File: config.mk
export PLATFORM = asap7
export DESIGN_NAME = mem_responder
export DESIGN_NICKNAME = d
export VERILOG_FILES = /design/src/rtl/mem_pkg.sv /design/src/rtl/mem_array.sv /design/src/rtl/mem_responder.sv
export SDC_FILE = /design/constraint.sdc
export NUM_CORES = 2
export LEC_CHECK = 0
export ABC_CLOCK_PERIOD_IN_PS = 387
export BUFFER_PORTS_ARGS = -buffer_cell BUFx2_ASAP7_75t_R
export CAP_MARGIN = 15
export CORE_ASPECT_RATIO = 1.5
export CORE_UTILIZATION = 40
export CORNER = BC
export CTS_BUF_LIST = BUFx8_ASAP7_75t_R
export CTS_CLUSTER_DIAMETER = 25
export CTS_CLUSTER_SIZE = 25
export DETAILED_ROUTE_END_ITERATION = 8
export PLACE_DENSITY = 0.59
export SLEW_MARGIN = 20
export SYNTH_ARGS = -nofsm -noshare
export SYNTH_HDL_FRONTEND = slang
export SYNTH_SLANG_ARGS = --single-unit
File: constraint.sdc
# times in ps, capacitances in fF
create_clock -name clk -period 387 [get_ports clk]
set_input_delay 38.7 -clock clk [delete_from_list [all_inputs] [get_ports clk]]
set_output_delay 38.7 -clock clk [all_outputs]
set_load 5 [all_outputs]
File: src/rtl/mem_pkg.sv
// Shared definitions for the byte-wide memory responder: FSM encodings and
// default geometry / protection limit.
package mem_pkg;

    localparam int MEM_WIDTH      = 8;
    localparam int MEM_ADDR_WIDTH = 8;

    localparam logic [7:0] MEM_PROTECT_LIMIT = 8'h40;

    typedef enum logic [1:0] {
        ST_IDLE = 2'b00,
        ST_WAIT = 2'b01,
        ST_RESP = 2'b10
    } state_t;

endpackage

File: src/rtl/mem_array.sv
// Unified instruction/data storage: synchronous write, combinational read,
// contents deliberately not reset.
module mem_array
    import mem_pkg::*;
#(
    parameter int WIDTH      = MEM_WIDTH,
    parameter int ADDR_WIDTH = MEM_ADDR_WIDTH
) (
    input  logic                  clk,
    input  logic                  we,
    input  logic [ADDR_WIDTH-1:0] addr,
    input  logic [WIDTH-1:0]      wdata,
    output logic [WIDTH-1:0]      rdata
);

    logic [WIDTH-1:0] mem_r [0:(2**ADDR_WIDTH)-1];

    // Byte write on the rising edge when enabled
    always_ff @(posedge clk) begin
        if (we) begin
            mem_r[addr] <= wdata;
        end
    end

    assign rdata = mem_r[addr];

endmodule

File: src/rtl/mem_responder.sv
// Wait-state memory target with valid/ready request and one-shot response.
// Optional write protection below PROTECT_LIMIT: MEM_RESPONDER_PROTECT_EN.
module mem_responder
    import mem_pkg::*;
#(
    parameter int                    WIDTH         = MEM_WIDTH,
    parameter int                    ADDR_WIDTH    = MEM_ADDR_WIDTH,
    parameter int                    WAIT_CYCLES   = 2,
    parameter logic [ADDR_WIDTH-1:0] PROTECT_LIMIT = ADDR_WIDTH'(MEM_PROTECT_LIMIT)
) (
    input  logic                  clk,
    input  logic                  reset,
    input  logic                  req_valid,
    input  logic                  req_write,
    input  logic [ADDR_WIDTH-1:0] req_addr,
    input  logic [WIDTH-1:0]      req_wdata,
    output logic                  req_ready,
    output logic                  rsp_valid,
    output logic [WIDTH-1:0]      rsp_rdata,
    output logic                  rsp_err,
    output logic                  busy
);

    localparam int CNT_W = (WAIT_CYCLES > 0) ? $clog2(WAIT_CYCLES + 1) : 1;
    localparam logic [CNT_W-1:0] CNT_LOAD =
        (WAIT_CYCLES > 0) ? CNT_W'(WAIT_CYCLES - 1) : CNT_W'(0);

`ifdef MEM_RESPONDER_PROTECT_EN
    localparam bit PROTECT_EN = 1'b1;
`else
    localparam bit PROTECT_EN = 1'b0;
`endif

    state_t                state_r, state_nxt_s;
    logic [CNT_W-1:0]      cnt_r, cnt_nxt_s;
    logic                  accept_s;
    logic                  enter_resp_s;

    logic                  write_r;
    logic [ADDR_WIDTH-1:0] addr_r;
    logic [WIDTH-1:0]      wdata_r;

    logic                  acc_write_s;
    logic [ADDR_WIDTH-1:0] acc_addr_s;
    logic [WIDTH-1:0]      acc_wdata_s;
    logic                  prot_s;
    logic                  we_s;
    logic [WIDTH-1:0]      arr_rdata_s;

    logic                  rsp_valid_r;
    logic                  rsp_err_r;
    logic [WIDTH-1:0]      rsp_rdata_r;

    // Next-state and wait-counter logic
    always_comb begin
        state_nxt_s  = state_r;
        cnt_nxt_s    = cnt_r;
        accept_s     = 1'b0;
        enter_resp_s = 1'b0;
        case (state_r)
            ST_IDLE: begin
                if (req_valid) begin
                    accept_s  = 1'b1;
                    cnt_nxt_s = CNT_LOAD;
                    if (WAIT_CYCLES > 0) begin
                        state_nxt_s = ST_WAIT;
                    end else begin
                        state_nxt_s  = ST_RESP;
                        enter_resp_s = 1'b1;
                    end
                end else begin
                    state_nxt_s = ST_IDLE;
                end
            end
            ST_WAIT: begin
                if (cnt_r == CNT_W'(0)) begin
                    state_nxt_s  = ST_RESP;
                    enter_resp_s = 1'b1;
                end else begin
                    cnt_nxt_s = cnt_r - CNT_W'(1);
                end
            end
            ST_RESP: begin
                state_nxt_s = ST_IDLE;
            end
            default: begin
                state_nxt_s = ST_IDLE;
            end
        endcase
    end

    // With zero wait states the access executes on the accept edge, so the
    // live request is used instead of the not-yet-loaded latches.
    always_comb begin
        if (state_r == ST_IDLE) begin
            acc_write_s = req_write;
            acc_addr_s  = req_addr;
            acc_wdata_s = req_wdata;
        end else begin
            acc_write_s = write_r;
            acc_addr_s  = addr_r;
            acc_wdata_s = wdata_r;
        end
    end

    assign prot_s = PROTECT_EN && acc_write_s && (acc_addr_s < PROTECT_LIMIT);
    assign we_s   = enter_resp_s && acc_write_s && !prot_s && !reset;

    mem_array #(
        .WIDTH      (WIDTH),
        .ADDR_WIDTH (ADDR_WIDTH)
    ) u_mem_array (
        .clk   (clk),
        .we    (we_s),
        .addr  (acc_addr_s),
        .wdata (acc_wdata_s),
        .rdata (arr_rdata_s)
    );

    // FSM state and wait counter
    always_ff @(posedge clk or posedge reset) begin
        if (reset) begin
            state_r <= ST_IDLE;
            cnt_r   <= CNT_W'(0);
        end else begin
            state_r <= state_nxt_s;
            cnt_r   <= cnt_nxt_s;
        end
    end

    // Request latches, loaded only on accept
    always_ff @(posedge clk or posedge reset) begin
        if (reset) begin
            write_r <= 1'b0;
            addr_r  <= '0;
            wdata_r <= '0;
        end else if (accept_s) begin
            write_r <= req_write;
            addr_r  <= req_addr;
            wdata_r <= req_wdata;
        end
    end

    // Response registers: strobe and error live for the RESP cycle only,
    // read data holds until the next response
    always_ff @(posedge clk or posedge reset) begin
        if (reset) begin
            rsp_valid_r <= 1'b0;
            rsp_err_r   <= 1'b0;
            rsp_rdata_r <= '0;
        end else begin
            rsp_valid_r <= enter_resp_s;
            rsp_err_r   <= enter_resp_s && prot_s;
            if (enter_resp_s) begin
                rsp_rdata_r <= acc_write_s ? WIDTH'(0) : arr_rdata_s;
            end
        end
    end

    assign req_ready = (state_r == ST_IDLE);
    assign busy      = (state_r == ST_WAIT) || (state_r == ST_RESP);
    assign rsp_valid = rsp_valid_r;
    assign rsp_err   = rsp_err_r;
    assign rsp_rdata = rsp_rdata_r;

endmodule

==> metrics <==
CTS HTree Levels 3; largest fanout on the critical path 55; delay-heaviest family, CP compound AO/OA/AOI/OAI gates; FF-to-FF Start state_r[0]$_DFFE_PP0P_; vias 97.4k; hold_ws 15.6 ps; CTS tree done; HP Class in -> async; internal power 17.7 mW; async set-reset flop share out of synthesis 0.0144; Synth Cell Area 1370 um^2; deepest clock path buffer count 3; Via density 9.01; failing checks negative setup slack; Final Instance Count excl. Fillers 10.8k; cell mode on critical path BUFx6f; Placed Cells 10.6k; Synth area leader DFFHQNx1; pin count of the biggest net entering global routing 91; clock transition at the registers of the reported paths 24 ps; crit start category flip-flop; number of remaining DRC errors 0; uppermost layer routed M7; Clk Latency, worst-skew pair 91 ps; Layout Area Growth over Synthesis 0.399%; Crit path arrival time 467 ps; Detailed Route WL 38600 um; xor/xnor share of the synthesized area 0.000117; layout cell share with drive strength beyond 1 0.154; Die ar. 3670 um^2; M4 WL 3480 um; Critical Path Max Stage Delay 52 ps; vias in the first global route 83.8k; largest family of logic cells by synthesized area compound AO/OA/AOI/OAI gates; most used standard cell by instance count after synthesis AO21x1; Synth Area per Inst 0.130 um^2; commonest cells in the netlist AO21x1 (3601), NOR2x1 (2055), DFFHQNx1 (2048); Slew @ Worst Pin 221 ps; io pins 32; core area 3420 um^2; WS Path Type reg -> reg; Layout Nets 10.2k; DR pass1 iterations 6; Clock Power Share 0.125; worst setup path start state_r[0]$_DFFE_PP0P_; HPWL Detailed 25400 um; GP Congestion 0.638; # diodes 0; CTS root buf BUFx8; Hold Violations, Final 0; Critical-path top delay cell DFFASRHQNx1; M3 WL 20200 um; DRT M2 WL 13700 um; die width 49.8 um; Tmin final 396 ps; drt first-iter violations 2605; status finished, violations left; Fmax 2520 MHz; final setup margin -9.21 ps; Initial Utilization 0.401; Total Routing Usage GR 0.120; Seq cells post-synth 2078; Synth Warn # 1; share of power burned in combinational logic 0.528; register area share after synthesis 0.444; DIE HEIGHT 73.7 um; Synth top area share 0.435; Setup Skew 12.3 ps; Adder-Cell Fraction of Synth Area 0; TritonCTS Buffers 93; library cells used by synthesis 31; Rel. slew slack 0.311; Net Switching 11.5 mW; row cnt 265; Lkg Pwr 902 nW; gr ovfl total 0; post-synthesis cell count 10.6k; max-capacitance violation count 0; antenna viol nets, final 0; Net Sw Frac 0.395; critical-path cell list NAND2x2 -> BUFx6f -> OR3x4 -> BUFx6f -> BUFx6f -> AO21x1 -> AND5x1 -> OA33x2 -> AND4x1 -> OA22x2 -> AO21x1 -> OAI21x1; Clock Sinks 2078; IO buf count 30; drt wl/cell 3.57 um; fin. max-slew vios 0; PD cells 21200 nW/um^2; CP endpoint kind flip-flop; CP required 458 ps; fin crit share 1.02; Buf+Inv Stages, Crit Path 3; top post-synthesis cells by area DFFHQNx1 (44%), AO21x1 (23%), NOR2x1 (13%); Top FF cell, synth DFFHQNx1; Setup Buffers After CTS 0; first-pass GRT wire length 54400 um; worst vdd ir 8.25 mV; Compound-Gate Fraction of Synth Area 0.248; simple-gate share of the synthesized area 0.234; Final setup viols 8; Seq pwr share 0.347
cells in the final DEF, fill, tap and decap left out, types with 103 or more instances in the layout:
cell      netlist  routed
NOR2x1       2055    2055
BUFx3         261     389
BUFx2         833     103
BUFx6f        112     162
OA33x2        128     128
AND3x1        191     191
AND5x1        513     513
DFFHQNx1     2048    2048
AO21x1       3601    3600
OR2x2         515     515
worst paths after layout:
path	end	slack (ps)	cells after the start
min in group clk	addr_r[1]$_DFFE_PP0P_	17	5
hold / removal	cnt_r[0]$_DFFE_PP0P_	16	5
setup reg to reg	rsp_rdata[1]$_DFFE_PP0P_	-9	12
setup / recovery	rsp_rdata[1]$_DFFE_PP0P_	-9	12
max in group asynchronous	wdata_r[2]$_DFFE_PP0P_	336	5
hold reg to reg	cnt_r[1]$_DFFE_PP0P_	38	1
registers in the layout (all words and copies together), names as in the netlist:
| register | flops |
|---|---|
| wdata_r | 8 |
| rsp_valid | 1 |
| u_mem_array.mem_r | 2048 |
| rsp_rdata | 8 |
| cnt_r | 2 |
| addr_r | 8 |
| state_r | 2 |
| write_r | 1 |
timing repair:
action | 4_1_cts | 5_1_grt
hold buffers | 73 | 0
hold endpoints to repair | 55 | 0
resized for setup | 0 | 9
endpoints found under the setup margin | 0 | 5
stage by stage:
stage | worst slack, ps | area, um^2 | power, mW | setup TNS (ps) | util
floorplan | 69.0 | 1370 | 22.5 | 0 | -
global placement | 16.1 | 1350 | 25.6 | 0 | 0.396
detailed placement | 15.9 | 1350 | 25.6 | 0 | 0.396
CTS | 11.1 | 1380 | 29.0 | 0 | 0.403
global route | -1.14 | 1380 | 29.8 | -2.28 | 0.403
finish | -9.21 | 1380 | 29.2 | -44.3 | 0.403
logic make-up after synthesis:
logic type / Yosys count
buf+inv: 1237
flops: 2078
compound gates: 3786
other cells: 2
simple gates: 3462
xor+xnor: 1
metal layers:
metal | up-vias | track usage
M1 | 35600 | -
M2 | 55100 | 0.262
M3 | 6171 | 0.268
M4 | 544 | 0.0199
M5 | 8 | 0.0261
M6 | 8 | 0
M7 | - | 0.00198
power by group through the flow:
| stage | Sequential (mW) | Clock, mW | Combinational [mW] |
|---|---|---|---|
| global route | 10.2 | 3.85 | 15.8 |
| CTS | 10.1 | 3.66 | 15.2 |
| floorplan | 10.4 | 0 | 12.1 |
| detailed placement | 10.5 | 0 | 15.1 |
| finish | 10.1 | 3.64 | 15.4 |
| global placement | 10.5 | 0 | 15.1 |
worst register-to-register path, stage by stage (launching register included):
cell         delay [ps]
DFFASRHQNx1          52
NAND2x2              13
BUFx6f               19
OR3x4                49
BUFx6f               24
BUFx6f               33
AO21x1               71
AND5x1               17
OA33x2               30
AND4x1               19
OA22x2               23
AO21x1               20
OAI21x1               7
cell type report:
type	instances	area, um^2
fillers	15800	2040
well taps	663	19.3
multi-input cells	7249	662
flip-flops and latches	2078	609
repair buffers	663	67.4
clock inverters	15	1.59
clock buffers	93	16.3
inverters	24	1.08
tie cells	31	1.36
No activity file was read; power rests on OpenSTA's default activity.
